File: src/rtl/mux2x4_arb.sv
// mux2x4_arb: ring/local output-port arbiter.
//
// Two ring inputs each present a flit aimed at one of four output ports. Each
// output port j also has a dedicated local requester. Every ready output picks
// at most one winner per cycle, combinationally. A transfer happens on the
// rising edge where the matching ack/grant is high.
//
// Priority for a ready output j:
//   1. local j, if it has been denied STARVE_LIMIT or more consecutive cycles
//   2. a ring input aimed at j (round-robin pointer breaks a ring-ring tie)
//   3. local j
//
// Ports
//   i_clk          clock, rising edge
//   i_rst_n        asynchronous reset, active low
//   i_r0_valid     ring 0 holds a flit
//   i_r0_dst[1:0]  ring 0 target output
//   i_r1_valid     ring 1 holds a flit
//   i_r1_dst[1:0]  ring 1 target output
//   i_l_req[3:0]   local j requests output j
//   i_out_ready[3:0] downstream of output j accepts this cycle
//   o_sel0..3[1:0] datapath select per output: 0 ring0, 1 ring1, 2 local
//   o_out_valid[3:0] output j carries a granted flit
//   o_r0_ack       ring 0 flit transfers at this edge
//   o_r1_ack       ring 1 flit transfers at this edge
//   o_l_grant[3:0] local j flit transfers at this edge
module mux2x4_arb #(
  parameter int unsigned STARVE_LIMIT = 4
) (
  input  logic       i_clk,
  input  logic       i_rst_n,
  input  logic       i_r0_valid,
  input  logic [1:0] i_r0_dst,
  input  logic       i_r1_valid,
  input  logic [1:0] i_r1_dst,
  input  logic [3:0] i_l_req,
  input  logic [3:0] i_out_ready,
  output logic [1:0] o_sel0,
  output logic [1:0] o_sel1,
  output logic [1:0] o_sel2,
  output logic [1:0] o_sel3,
  output logic [3:0] o_out_valid,
  output logic       o_r0_ack,
  output logic       o_r1_ack,
  output logic [3:0] o_l_grant
);

  localparam logic [2:0] LIMIT   = 3'(STARVE_LIMIT);
  localparam logic [2:0] CNT_MAX = 3'd7;
  localparam logic [1:0] SEL_R0  = 2'd0;
  localparam logic [1:0] SEL_R1  = 2'd1;
  localparam logic [1:0] SEL_LOC = 2'd2;

  // ring priority: 0 = ring0 wins a tie, 1 = ring1 wins a tie
  logic       r_rr_ptr;
  logic [2:0] r_starve_cnt [4];

  logic [3:0] w_r0_win;
  logic [3:0] w_r1_win;
  logic [3:0] w_l_win;
  logic [1:0] w_sel [4];
  logic       w_tie;

  for (genvar j = 0; j < 4; j++) begin : g_out
    logic w_r0_hit;
    logic w_r1_hit;
    logic w_urgent;
    logic w_r0_sel;
    logic w_r1_sel;
    logic w_l_sel;

    assign w_r0_hit = i_r0_valid && (i_r0_dst == 2'(j));
    assign w_r1_hit = i_r1_valid && (i_r1_dst == 2'(j));
    assign w_urgent = i_l_req[j] && (r_starve_cnt[j] >= LIMIT);

    always_comb begin
      w_r0_sel = 1'b0;
      w_r1_sel = 1'b0;
      w_l_sel  = 1'b0;
      if (i_out_ready[j]) begin
        if (w_urgent) begin
          w_l_sel = 1'b1;
        end else if (w_r0_hit && w_r1_hit) begin
          if (r_rr_ptr) w_r1_sel = 1'b1;
          else          w_r0_sel = 1'b1;
        end else if (w_r0_hit) begin
          w_r0_sel = 1'b1;
        end else if (w_r1_hit) begin
          w_r1_sel = 1'b1;
        end else if (i_l_req[j]) begin
          w_l_sel = 1'b1;
        end
      end
    end

    assign w_r0_win[j]    = w_r0_sel;
    assign w_r1_win[j]    = w_r1_sel;
    assign w_l_win[j]     = w_l_sel;
    // no winner parks the select on local
    assign w_sel[j]       = w_r0_sel ? SEL_R0 : (w_r1_sel ? SEL_R1 : SEL_LOC);
    assign o_out_valid[j] = w_r0_sel | w_r1_sel | w_l_sel;
  end

  assign o_sel0    = w_sel[0];
  assign o_sel1    = w_sel[1];
  assign o_sel2    = w_sel[2];
  assign o_sel3    = w_sel[3];
  assign o_r0_ack  = |w_r0_win;
  assign o_r1_ack  = |w_r1_win;
  assign o_l_grant = w_l_win;

  // both rings contend for the same output; only then does priority rotate
  assign w_tie = i_r0_valid && i_r1_valid && (i_r0_dst == i_r1_dst);

  always_ff @(posedge i_clk or negedge i_rst_n) begin
    if (!i_rst_n) begin
      r_rr_ptr <= 1'b0;
      for (int j = 0; j < 4; j++) begin
        r_starve_cnt[j] <= 3'd0;
      end
    end else begin
      // an urgent local taking a contended output leaves both acks low,
      // so the pointer holds in that case
      if (w_tie && o_r0_ack) begin
        r_rr_ptr <= 1'b1;
      end else if (w_tie && o_r1_ack) begin
        r_rr_ptr <= 1'b0;
      end

      for (int j = 0; j < 4; j++) begin
        if (!i_l_req[j] || w_l_win[j]) begin
          r_starve_cnt[j] <= 3'd0;
        end else if (i_out_ready[j] && (r_starve_cnt[j] != CNT_MAX)) begin
          r_starve_cnt[j] <= r_starve_cnt[j] + 3'd1;
        end
      end
    end
  end

endmodule

File: config.mk
export PLATFORM = asap7
export DESIGN_NAME = mux2x4_arb
export DESIGN_NICKNAME = d
export VERILOG_FILES = /design/src/rtl/mux2x4_arb.sv
export SDC_FILE = /design/constraint.sdc
export NUM_CORES = 1
export LEC_CHECK = 0
export ABC_AREA = 1
export BUFFER_PORTS_ARGS = -buffer_cell BUFx2_ASAP7_75t_R
export CORE_MARGIN = 1
export CORE_UTILIZATION = 35
export CORNER = BC
export CTS_BUF_LIST = BUFx16f_ASAP7_75t_R
export DETAILED_ROUTE_END_ITERATION = 7
export HOLD_SLACK_MARGIN = 6.0
export PLACE_DENSITY = 0.56
export RECOVER_POWER = 50
export SKIP_CTS_REPAIR_TIMING = 1
export SYNTH_ARGS = -nofsm -noshare
export SYNTH_HDL_FRONTEND = slang
export SYNTH_SLANG_ARGS = --single-unit
export TNS_END_PERCENT = 1
File: constraint.sdc
# times in ps, capacitances in fF
create_clock -name i_clk -period 136 [get_ports i_clk]
set_input_delay 20.4 -clock i_clk [delete_from_list [all_inputs] [get_ports i_clk]]
set_output_delay 20.4 -clock i_clk [all_outputs]
set_load 2 [all_outputs]
======== Word level (Yosys, flattened, before mapping) ========
Index checks and enable logic that the tools add are counted.
word-level totals
  register bits after elaboration ......... 13
  output and inout port bits .............. 18
  word-level logic and storage cells ...... 153
  input bits .............................. 16
operators by class
  bitwise logic cells ..................... 8
  mux-type cells .......................... 80
  magnitude comparators ................... 4
  equality and inequality tests ........... 11
  add/sub/neg operators ................... 4
  reductions and logical operators ........ 41
operator list
  cell                 count
  $mux 1               64
  $logic_and 1x1->1    24
  $mux 3               8
  $mux 2               8
  $add 3x1->3 const B  4
  $ge 3x3->1 const B   4
  $ne 3x3->1 const B   4
  $reduce_bool 2->1    5
  $eq 2x2->1 const B   4
  $or 1x1->1           8
  $reduce_or 4->1      2
  $eq 2x1->1 const B   2
  $logic_not 1->1      4
  $logic_not 2->1      2
  $logic_or 1x1->1     4
  $eq 2x2->1           1

======== Longest topological paths before layout ========
Gate-level depths: netlist of the first run.
  depth in word-level cells ............... 11
  mapped depth ............................ 9
  depth with buffers taken out ............ 8

======== Least setup slack after synthesis of the first run ========
Ideal clock, no wire load.
  path kind ............................... reg-to-output
  start ................................... reg r_rr_ptr
  end ..................................... out o_r1_ack
  path buffers ............................ 0
  path slack .............................. -14.0 ps
  required time ........................... 115.6 ps
  arrival ................................. 129.6 ps
  stages on the path, launching flop included .. 6
  path through ............................ DFFASRHQNx1 > INVx2 > NOR3x1 > NOR2x2 > NOR2x2 > NAND2x1
between the ends
  longest elaborated chain between the ends .. 5
  elaborated cells between the ends (all ways) .. 14
  classes of those cells .................. mux: 13; reduce/logical: 1
ends and longest elaborated chain
  element                 RTL line  RTL
  from (decl)             55        logic r_rr_ptr;
  from (signal assigned)  117       r_rr_ptr <= 1'b0;
  from (signal assigned)  125       r_rr_ptr <= 1'b1;
  from (signal assigned)  127       r_rr_ptr <= 1'b0;
  $mux 1 *                84        if (r_rr_ptr) w_r1_sel = 1'b1;
  $mux 1                  83        end else if (w_r0_hit && w_r1_hit) begin
  $mux 1                  81        if (w_urgent) begin
  $mux 1                  80        if (i_out_ready[j]) begin
  $reduce_or 4->1 *       109       assign o_r1_ack = |w_r1_win;
  to (decl)               44        output logic o_r1_ack,
Every way passes the cells marked *; elsewhere a longest branch is shown, timed or not.

======== Worst setup path after layout of the first run ========
Same ends and word-level chain as after synthesis.

==> results of run 1 <==
[critical path: cells and delay by family (launching register included)]
family                 cells  cell delay [ps]
and+or+nand+nor            4               48
buffers and inverters      2               35
DFF                        1               46
[Yosys cell counts, drive strengths merged]
| master | instances | area, um2 |
|---|---|---|
| NAND3 | 8 | 1.68 |
| XOR2 | 8 | 1.28 |
| AOI21 | 16 | 1.87 |
| AOI211 | 1 | 0.175 |
| AND2 | 1 | 0.0875 |
| DFFASRHQN | 13 | 4.93 |
| TIEHI | 1 | 0.0437 |
| INV | 29 | 1.56 |
| OA21 | 3 | 0.306 |
| OAI21 | 12 | 1.40 |
| NAND2 | 24 | 2.57 |
| OA211 | 1 | 0.117 |
| XNOR2 | 2 | 0.321 |
| AND3 | 1 | 0.0875 |
| BUF | 10 | 0.977 |
| NOR2 | 31 | 3.35 |
| OR2 | 2 | 0.175 |
| AO21 | 2 | 0.175 |
| NOR3 | 2 | 0.321 |
[metal layers]
metal | wire, um | track usage [%] | up-vias
M1 | - | - | 654
M5 | 16 | 2.25 | 0
M7 | 0 | 0 | -
M3 | 169 | 9.55 | 44
M2 | 157 | 11.8 | 807
M6 | 0 | 0 | 0
M4 | 17 | 1.08 | 21
[final timing paths]
kind | from | to | slack (ps)
hold reg to reg | r_starve_cnt[6] | r_starve_cnt[6] | 39
max in group asynchronous | i_rst_n | r_starve_cnt[6] | 117
min in group i_clk | i_out_ready[3] | r_starve_cnt[0] | 18
setup reg to reg | r_rr_ptr | r_rr_ptr | -7
setup / recovery | r_rr_ptr | o_r1_ack | -43
hold / removal | i_rst_n | r_starve_cnt[3] | 8
[per-stage QoR]
stage	utilization (%)	TNS, ps
after global routing	51.5	-668
after detailed placement	49.0	-313
after global placement	49.0	-306
after floorplan	-	-37.0
final	51.5	-556
after CTS	50.7	-626
[where the power goes]
part / switching, uW / internal (uW)
logic: 194 / 181
clock network: 69.2 / 202
registers: 35.9 / 178
[cell type report]
class	count	share of cell area (%)
Clock buffer	3	3.18
Timing Repair Buffer	75	21.3
Multi-Input combinational cell	114	46.6
Inverter	29	5.20
Tap cell	56	5.39
Tie cell	13	1.88
Clock inverter	1	0.145
Sequential cell	13	16.3
[sequential cells by signal, summed over array words and instances, names as in the netlist]
| register | flops |
|---|---|
| r_starve_cnt | 12 |
| r_rr_ptr | 1 |
[logic make-up (layout without fill, tap and decap cells)]
kind of cell	Yosys count	in the layout
simple gates	69	69
buf+inv	39	108
compound gates	35	35
flops	13	13
xor+xnor	10	10
other cells	1	13
==> key figures, run 1 <==
Outcome
  – Status: finished, violations left
  – Failing checks: negative setup slack

Die
  – # rows: 28
  – Die ar.: 96.5 um2
  – Die width: 9.82 um
  – I/O pin count: 34
  – Die height: 9.82 um
  – Initial core utilization: 36.4%
  – Floorplan core area: 58.8 um2

Logic synthesis
  – Synth Cell Area: 21.4 um2
  – Xor-xnor portion of the synthesized cell area: 7.49%
  – Combinational family with the most area after synthesis: simple AND/OR/NAND/NOR gates
  – YS warnings: 1
  – Synthesized flop and latch total: 13
  – Gate Count Post-Synth: 167
  – Unique masters post-synth: 28
  – Sequential share of the synthesized area: 23.0%
  – Compound-Gate Fraction of Synth Area: 18.9%
  – Syn_area_per_cell: 0.128 um2
  – Adder-Cell Fraction of Synth Area: 0%
  – Simple-gate area share of the yosys netlist: 38.6%

Timing
  – RSZ-0062 raised after global routing: yes
  – Clock Skew: 1.01 ps
  – Final min period: 179 ps
  – Pins Over Slew Limit: 0
  – Fmax: 5590 MHz
  – Final period utilization: 132%
  – Worst-Margin Slew: 44.3 ps
  – Max-slew headroom: 86.2%
  – WHS: 8.15 ps
  – Final hold vios: 0
  – Final setup fails: 20
  – Final setup margin: -43.0 ps

Place
  – I/O Buffers: 33
  – Dpl cells: 298
  – Routability cong.: 0.527
  – Pre-CTS setup slack: -26.3 ps
  – Placed wire-length estimate: 323 um
  – Post-DP Area: 28.8 um2

Finish
  – Area of the multi-input gates: 14.1 um2
  – Nets: 265
  – Final Instance Area: 30.3 um2
  – Layout Cells excl Fill: 304
  – Diode count: 0
  – Sequential cell area: 4.93 um2
  – Commonest cells after routing, fill and taps aside: BUFx3 (47), BUFx2 (24), NOR2x1 (17)
  – Filler cells: 342
  – Syn-to-layout area delta: 41.3%
  – Most common cell after layout, fill and taps aside: BUFx3
  – Fraction of layout instances using a drive strength above 1: 54.8%

Route
  – Vias: 1526
  – First-pass DRT Iterations: 2
  – Routed len/inst: 1.19 um
  – Total wire length: 361 um
  – DRT iter0 DRCs: 12
  – Post-route ant nets: 0
  – DR vias/cell: 5.02
  – DRC viols: 0

Job
  – MaxCap Viol Count: 0

GRT
  – Overflow after GRT: 0
  – Largest net degree at the start of global routing: 14
  – GRT Util Overall: 5.06%
  – Number of global-route vias before repair: 1506
  – First-pass GRT wire length: 638 um

Critical path
  – Crit-path max cell delay: 46 ps
  – CP arrival: 159 ps
  – Required @ worst endpoint: 116 ps
  – Slowest CP cell: DFFASRHQNx1
  – CP startpoint kind: flop
  – Most frequent CP cell: NOR2x2
  – Crit path capture type: primary output
  – Crit Path Max Fanout: 7
  – Setup CP Type: flop to primary output
  – R2R depth: 7
  – Crit path cell chain: INVx3, NOR3x1, NOR2x2, NOR2x2, NAND2x1, BUFx3

Pwr
  – Power per Cell Area: 28400 nW/um2
  – Total power: 861 uW
  – P_leak: 0.0183 uW
  – Peak supply drop: 0.00912 V

Clocking
  – Clk pin slew, worst setup/hold paths: 7 ps
  – TritonCTS clock tree: done
  – CTS Buf Count: 3
  – Clock latency on the worst-skew pair: 28 ps
  – CTS Root Cell: BUFx16f
  – Htree depth: 1
  – Clock buffer depth: 2
  – Sink Count: 13

Min path
  – Min-Delay Path Class: primary input to async pin
Power figures use the tool's default switching activity.
==> run 2: changes to the inputs <==
--- a/config.mk
+++ b/config.mk
@@ -8,12 +8,12 @@
 export ABC_AREA = 1
 export BUFFER_PORTS_ARGS = -buffer_cell BUFx2_ASAP7_75t_R
 export CORE_MARGIN = 1
-export CORE_UTILIZATION = 35
+export CORE_UTILIZATION = 45
 export CORNER = BC
 export CTS_BUF_LIST = BUFx16f_ASAP7_75t_R
 export DETAILED_ROUTE_END_ITERATION = 7
 export HOLD_SLACK_MARGIN = 6.0
-export PLACE_DENSITY = 0.56
+export PLACE_DENSITY = 0.69
 export RECOVER_POWER = 50
 export SKIP_CTS_REPAIR_TIMING = 1
 export SYNTH_ARGS = -nofsm -noshare
==> run 2 against run 1 <==
Compared with the run above: the flow still finishes with violations (negative setup slack); cell area up 0.53%; clock skew about the same; cell count down 0.33%; count of clock-buffer cells in the layout unchanged; sequential power about the same; fmax up 0.51%; worst setup slack better by 0.90 ps; total power up 0.48%; highest routed layer unchanged.
==> key figures, run 2 (same netlist as run 1, synthesis figures left out) <==
Route
  – First-pass DRT Iterations: 2 (unchanged)
  – DRT iter0 DRCs: 22 (+10)
  – Routed len/inst: 1.24 um (+4.2%)
  – DR vias/cell: 5.18 (+3.2%)
  – Total wire length: 375 um (+3.9%)
  – Post-route ant nets: 0 (unchanged)
  – DRC viols: 0 (unchanged)
  – Vias: 1570 (+2.9%)

Timing
  – Worst-Margin Slew: 45.0 ps (+0.719 ps)
  – Final period utilization: 131% (-0.66 points)
  – Final min period: 178 ps (-0.903 ps)
  – Final setup fails: 19 (-5.0%)
  – Clock Skew: 1.03 ps (+0.0257 ps)
  – Pins Over Slew Limit: 0 (unchanged)
  – RSZ-0062 raised after global routing: yes
  – Final hold vios: 0 (unchanged)
  – Fmax: 5610 MHz (+0.51%)
  – Max-slew headroom: 85.9% (-0.22 points)
  – Final setup margin: -42.1 ps (+0.903 ps)

Pwr
  – Comb pwr share: 43.9% (+0.3 points)
  – Power per Cell Area: 28400 nW/um2 (about the same)
  – Internal power: 564 uW (+0.45%)
  – Psw: 301 uW (+0.55%)
  – Sequential share of power: 24.7% (about the same)
  – Total power: 865 uW (+0.48%)
  – Switching Fraction: 34.8% (about the same)
  – Peak supply drop: 0.00729 V (-20%)
  – P_leak: 0.0186 uW (+1.6%)
  – Clock share of power: 31.4% (-0.2 points)

Clocking
  – Sink Count: 13 (unchanged)
  – TritonCTS clock tree: done
  – CTS Root Cell: BUFx16f
  – Clk pin slew, worst setup/hold paths: 7 ps (about the same)
  – Clock buffer depth: 2 (unchanged)
  – CTS Buf Count: 3 (unchanged)
  – Htree depth: 1 (unchanged)
  – Clock latency on the worst-skew pair: 28 ps (about the same)

Critical path
  – CP Depth: 6 (unchanged)
  – Crit path capture type: primary output
  – Crit path launch: r_starve_cnt[11]
  – R2R depth: 8 (+1)
  – Largest delay share family, worst path: flip-flops
  – Crit-path max cell delay: 46 ps (about the same)
  – Slowest CP cell: DFFASRHQNx1
  – Crit Path Max Fanout: 3 (-4)
  – CP startpoint kind: flop
  – CP Capture Point: o_out_valid[0]
  – Required @ worst endpoint: 116 ps (about the same)
  – R2R Path Start: r_starve_cnt[5]
  – Setup CP Type: flop to primary output
  – CP arrival: 158 ps (about the same)
  – Crit path buffers/inverters: 2 (unchanged)
  – R2R Setup Slk: -17 ps (-10 ps)
  – Terminus of the critical flop-to-flop path: r_rr_ptr
  – Crit path cell chain: INVx1, AOI21x1, NAND2x2, OA21x2, OAI21x1, BUFx3

Place
  – Dpl cells: 296 (-0.67%)
  – Routability cong.: 0.519 (-1.4%)
  – Post-DP Area: 28.9 um2 (+0.20%)
  – I/O Buffers: 33 (unchanged)
  – Placed wire-length estimate: 328 um (+1.6%)

Finish
  – Max FFs per register: 12 (unchanged)
  – Most flops, register: r_starve_cnt
  – Diode count: 0 (unchanged)
  – Layout Cells excl Fill: 303 (-0.33%)
  – Biggest regs: r_starve_cnt (12), r_rr_ptr (1)
  – Nets: 270 (+1.9%)
  – Most common cell after layout, fill and taps aside: BUFx3
  – Final core occ: 65.7% (+14 points)
  – Syn-to-layout area delta: 42.1%
  – Final Instance Area: 30.4 um2 (+0.53%)
  – Filler cells: 289 (-15%)
  – Commonest cells after routing, fill and taps aside: BUFx3 (54), BUFx2 (23), NOR2x1 (18), AOI21x1 (16), NAND2x1 (16)
  – Fraction of layout instances using a drive strength above 1: 55.3% (+0.50 points)

Die
  – Initial core utilization: 46.3% (+9.8 points)
  – # rows: 25 (-11%)
  – Die ar.: 79.2 um2 (-18%)
  – Die width: 8.90 um (-9.4%)
  – I/O pin count: 34 (unchanged)
  – Die height: 8.90 um (-9.4%)
  – Floorplan core area: 46.3 um2 (-21%)

Job
  – MaxCap Viol Count: 0 (unchanged)

Outcome
  – Status: finished, violations left
  – Failing checks: negative setup slack

GRT
  – First-pass GRT wire length: 652 um (+2.2%)
  – Overflow after GRT: 0 (unchanged)
  – GRT Util Overall: 6.40% (+1.3 points)
  – Number of global-route vias before repair: 1565 (+3.9%)
  – Largest net degree at the start of global routing: 14 (unchanged)

Min path
  – Min-Delay Path Class: primary input to async pin
## run 2: changes by cell type in the layout (fill, tap and decap cells not counted)
| cell | before | now |
|---|---|---|
| BUFx2 | 24 | 23 |
| BUFx3 | 47 | 54 |
| AO21x1 | 0 | 1 |
| AO21x2 | 2 | 1 |
| INVx2 | 10 | 11 |
| BUFx6f | 4 | 3 |
| INVx1 | 16 | 15 |
| NOR2x2 | 14 | 13 |
| NOR2x1 | 17 | 18 |
## run 2: power groups by stage
stage	sequential [uW]	clock, uW	combinational, uW
after detailed placement	216	0	372
final	214	271	380
after floorplan	217	0	279
after CTS	215	272	373
after global routing	217	278	397
after global placement	215	0	369
## run 2: area by class of cell
type	instances	area, um2	share of cell area, %
sequential	13	4.93	16.2
multi-input combinational	114	14.0	46.1
clock buffer	3	0.962	3.16
timing repair buffer	80	6.84	22.5
clock inverter	1	0.0437	0.144
tap	50	1.46	4.79
tie	13	0.569	1.87
inverter	29	1.59	5.22
## run 2: worst reg2reg max path: stages, from the launching register on
cell and delay [ps]:
DFFASRHQNx1 48, INVx1 15, AOI21x1 12, NAND2x2 11, NOR2x2 11, NOR2x2 10
BUFx3 14, AOI21x1 8, OAI21x1 10
## run 2: per-stage QoR
step	setup WS [ps]	hold WS, ps	TNS, ps
final	-42.1	7.96	-579
after global routing	-47.4	9.10	-685
after CTS	-45.3	-2.73	-635
after detailed placement	-21.3	24.8	-323
after global placement	-20.8	24.8	-304
after floorplan	-9.58	3.50	-37.0
## run 2: per-layer routing
layer | track usage (%) | wire length (um) | up-vias
M7 | 0 | 0 | -
M6 | 0 | 0 | 0
M5 | 2.10 | 14 | 0
M4 | 2.11 | 30 | 21
M3 | 12.6 | 181 | 61
M2 | 14.3 | 148 | 824
M1 | - | - | 664
## run 2: how the worst min path moves through the flow
stage          cells after the start  slack, ps  startpoint              end
2_1_floorplan                      0          3     i_rst_n         r_rr_ptr
3_3_place_gp                       1         25     i_rst_n  r_starve_cnt[0]
3_5_place_dp                       1         25     i_rst_n  r_starve_cnt[1]
4_1_cts                            1         -3     i_rst_n  r_starve_cnt[1]
5_1_grt                            2          9     i_rst_n  r_starve_cnt[0]
6_report                           2          8     i_rst_n  r_starve_cnt[1]
==> run 3: changes to the inputs <==
--- a/config.mk
+++ b/config.mk
@@ -5,7 +5,6 @@
 export SDC_FILE = /design/constraint.sdc
 export NUM_CORES = 1
 export LEC_CHECK = 0
-export ABC_AREA = 1
 export BUFFER_PORTS_ARGS = -buffer_cell BUFx2_ASAP7_75t_R
 export CORE_MARGIN = 1
 export CORE_UTILIZATION = 45
@@ -13,9 +12,10 @@
 export CTS_BUF_LIST = BUFx16f_ASAP7_75t_R
 export DETAILED_ROUTE_END_ITERATION = 7
 export HOLD_SLACK_MARGIN = 6.0
-export PLACE_DENSITY = 0.69
+export PLACE_DENSITY = 0.71
 export RECOVER_POWER = 50
 export SKIP_CTS_REPAIR_TIMING = 1
+export SLEW_MARGIN = 20
 export SYNTH_ARGS = -nofsm -noshare
 export SYNTH_HDL_FRONTEND = slang
 export SYNTH_SLANG_ARGS = --single-unit
==> run 3 against run 2 <==
Compared with the run above: the flow still finishes with violations (negative setup slack); critical path depth did not move; core utilization rose by 3.1 points; worst setup slack got worse by 14 ps.
==> key figures, run 3 <==
Route
  – Vias: 1479 (-5.8%)
  – DRT iter0 DRCs: 27 (+23%)
  – DR vias/cell: 5.82 (+12%)
  – Total wire length: 362 um (-3.5%)
  – Post-route ant nets: 0 (unchanged)
  – DRC viols: 0 (unchanged)
  – Routed len/inst: 1.43 um (+15%)
  – First-pass DRT Iterations: 4 (+2)

Clocking
  – CTS Root Cell: BUFx16f
  – Sink Count: 13 (unchanged)
  – Clk pin slew, worst setup/hold paths: 7 ps (about the same)
  – CTS Buf Count: 3 (unchanged)
  – Clock latency on the worst-skew pair: 28 ps (about the same)
  – TritonCTS clock tree: done
  – Htree depth: 1 (unchanged)
  – Clock buffer depth: 2 (unchanged)

Pwr
  – P_leak: 0.0159 uW (-15%)
  – Sequential share of power: 24.3% (-0.4 points)
  – Total power: 727 uW (-16%)
  – Comb pwr share: 38.8% (-5.1 points)
  – Power per Cell Area: 29700 nW/um2 (+4.4%)
  – Psw: 211 uW (-30%)
  – Clock share of power: 36.8% (+5.4 points)
  – Peak supply drop: 0.0135 V (+85%)
  – Internal power: 516 uW (-8.6%)
  – Switching Fraction: 29.1% (-5.7 points)

Logic synthesis
  – Gate Count Post-Synth: 135 (-19%)
  – Adder-Cell Fraction of Synth Area: 0% (unchanged)
  – YS warnings: 1 (unchanged)
  – Commonest cells in the netlist: INVx1 (18), DFFASRHQNx1 (13), AND3x1 (10), OA21x2 (10), OAI21x1 (9)
  – Main synth FF type: DFFASRHQNx1
  – Post-synthesis async set-or-reset flop share: 100% (unchanged)
  – Combinational family with the most area after synthesis: compound AO/OA/AOI/OAI gates
  – Post-synth top area cell: DFFASRHQNx1
  – Sequential share of the synthesized area: 30.0% (+7.0 points)
  – Syn_area_per_cell: 0.122 um2 (-5.2%)
  – Most numerous cell in the Yosys netlist: INVx1
  – Xor-xnor portion of the synthesized cell area: 5.86% (-1.6 points)
  – Synth top area cells: DFFASRHQNx1 (30%), OAI21x1 (6.4%), OA21x2 (6.2%), AND3x1 (5.3%), AOI21x1 (5.0%)
  – Compound-Gate Fraction of Synth Area: 29.3% (+10 points)
  – Synth Cell Area: 16.4 um2 (-23%)
  – Synthesized flop and latch total: 13 (unchanged)
  – Unique masters post-synth: 30 (+7.1%)
  – Simple-gate area share of the yosys netlist: 26.0% (-13 points)
  – Top-area cell type share of the netlist area: 30.0% (+7.0 points)

Timing
  – Clock Skew: 1.28 ps (+0.242 ps)
  – Final period utilization: 141% (+11 points)
  – Final setup margin: -56.4 ps (-14.3 ps)
  – Final hold vios: 0 (unchanged)
  – Pins Over Slew Limit: 0 (unchanged)
  – RSZ-0062 raised after global routing: yes
  – Final setup fails: 20 (+1)
  – Fmax: 5200 MHz (-7.4%)
  – Max-slew headroom: 86.8% (+0.87 points)
  – Worst-Margin Slew: 42.2 ps (-2.79 ps)
  – Final min period: 192 ps (+14.3 ps)

GRT
  – M3 Track Usage GR: 15.9% (+3.4 points)
  – Largest net degree at the start of global routing: 14 (unchanged)
  – Overflow after GRT: 0 (unchanged)
  – First-pass GRT wire length: 623 um (-4.4%)
  – M4 GRT Util: 1.76% (-0.35 points)
  – Gr busiest metal: M3
  – GRT Util Overall: 7.17% (+0.78 points)
  – Number of global-route vias before repair: 1506 (-3.8%)
  – M2 Use GR: 14.2% (-0.14 points)

Critical path
  – CP arrival: 172 ps (+14 ps)
  – Crit Path Max Fanout: 3 (unchanged)
  – Crit path capture type: primary output
  – Crit path cell chain: INVx1, AND3x1, AO32x1, AO21x1, OR3x1, BUFx3
  – CP startpoint kind: flop
  – Terminus of the critical flop-to-flop path: r_rr_ptr
  – Setup CP Type: flop to primary output
  – R2R Setup Slk: -26 ps (-9 ps)
  – Slowest CP cell: DFFASRHQNx1
  – R2R depth: 7 (-1)
  – R2R Path Start: r_rr_ptr
  – Crit-path max cell delay: 46 ps (about the same)
  – Required @ worst endpoint: 116 ps (about the same)

Place
  – Post-DP Area: 22.9 um2 (-21%)
  – I/O Buffers: 33 (unchanged)
  – Placed wire-length estimate: 305 um (-6.9%)
  – Routability cong.: 0.493 (-5.1%)

Die
  – I/O pin count: 34 (unchanged)
  – # rows: 22 (-12%)
  – Die width: 8.04 um (-9.6%)
  – Floorplan core area: 35.6 um2 (-23%)
  – Initial core utilization: 46.1% (-0.16 points)
  – Die height: 8.04 um (-9.6%)
  – Die ar.: 64.6 um2 (-18%)

Outcome
  – Status: finished, violations left
  – Failing checks: negative setup slack

Finish
  – Area of the multi-input gates: 10.2 um2 (-27%)
  – Filler cells: 203 (-30%)
  – Fraction of layout instances using a drive strength above 1: 54.3% (-1.1 points)
  – Max FFs per register: 12 (unchanged)
  – Most flops, register: r_starve_cnt
  – Biggest regs: r_starve_cnt (12), r_rr_ptr (1)
  – Diode count: 0 (unchanged)
  – Sequential cell area: 4.93 um2 (unchanged)
  – Final Instance Area: 24.5 um2 (-19%)
  – Most common cell after layout, fill and taps aside: BUFx3
  – Syn-to-layout area delta: 49.3%
  – Commonest cells after routing, fill and taps aside: BUFx3 (39), BUFx2 (22), INVx1 (18), DFFASRHQNx1 (13), TIEHIx1 (13)
  – Nets: 227 (-16%)

Job
  – MaxCap Viol Count: 0 (unchanged)

Min path
  – Min-Delay Path Class: primary input to async pin
-- run 3: changes by cell type after synthesis, sizes merged, moves of 8 or more --
cell,before,now
NOR2,31,1
NAND2,24,7
AND3,1,15
AOI21,16,7
AND2,1,9
NAND3,8,0
-- run 3: how the worst max path moves through the flow --
stage,start,to
after global routing,r_rr_ptr,o_r1_ack
after CTS,r_rr_ptr,o_r1_ack
after detailed placement,i_r1_dst[1],o_out_valid[1]
final,r_rr_ptr,o_r1_ack
after floorplan,r_starve_cnt[5],r_rr_ptr
after global placement,i_r1_dst[1],o_out_valid[1]
-- run 3: area by class of cell --
| type | instances | area share, % |
|---|---|---|
| timing repair buffer | 64 | 22.2 |
| clock inverter | 1 | 0.178 |
| tie | 13 | 2.32 |
| clock buffer | 3 | 3.93 |
| sequential | 13 | 20.1 |
| multi-input combinational | 94 | 41.7 |
| tap | 44 | 5.23 |
| inverter | 22 | 4.28 |
-- run 3: critical path, delay by kind of cell (launching register included) --
kind            cells  cell delay (ps)
compound gates      2               40
buf+inv             2               25
flops               1               46
simple gates        2               32
-- run 3: cell families (layout without fill, tap and decap cells) --
family,count (synthesis),after routing
and+or+nand+nor,45,45
AOI/OAI and AO/OA,43,43
buffers and inverters,27,90
DFF,13,13
xor gates and xnor gates,6,6
other,1,13
-- run 3: per-layer routing --
| metal | routed length [um] | up-vias |
|---|---|---|
| M1 | - | 596 |
| M2 | 123 | 801 |
| M3 | 194 | 57 |
| M4 | 23 | 25 |
| M5 | 20 | 0 |
| M6 | 0 | 0 |
| M7 | 0 | - |
-- run 3: power by group through the flow --
| stage | combinational, uW | clock, uW | sequential (uW) |
|---|---|---|---|
| floorplan | 207 | 0 | 177 |
| global placement | 269 | 0 | 177 |
| detailed placement | 273 | 0 | 179 |
| CTS | 275 | 268 | 177 |
| global route | 295 | 273 | 179 |
| finish | 282 | 268 | 177 |
-- run 3: stage by stage --
step	instances	utilization (%)	hold WS [ps]	TNS (ps)	worst slack, ps
6_report	254	68.8	7.43	-540	-56.4
2_1_floorplan	147	-	3.50	-69.2	-23.8
4_1_cts	252	67.0	-3.78	-558	-57.4
5_1_grt	254	68.8	7.71	-625	-61.5
3_3_place_gp	248	64.2	25.0	-292	-28.0
3_5_place_dp	248	64.2	24.6	-322	-29.0
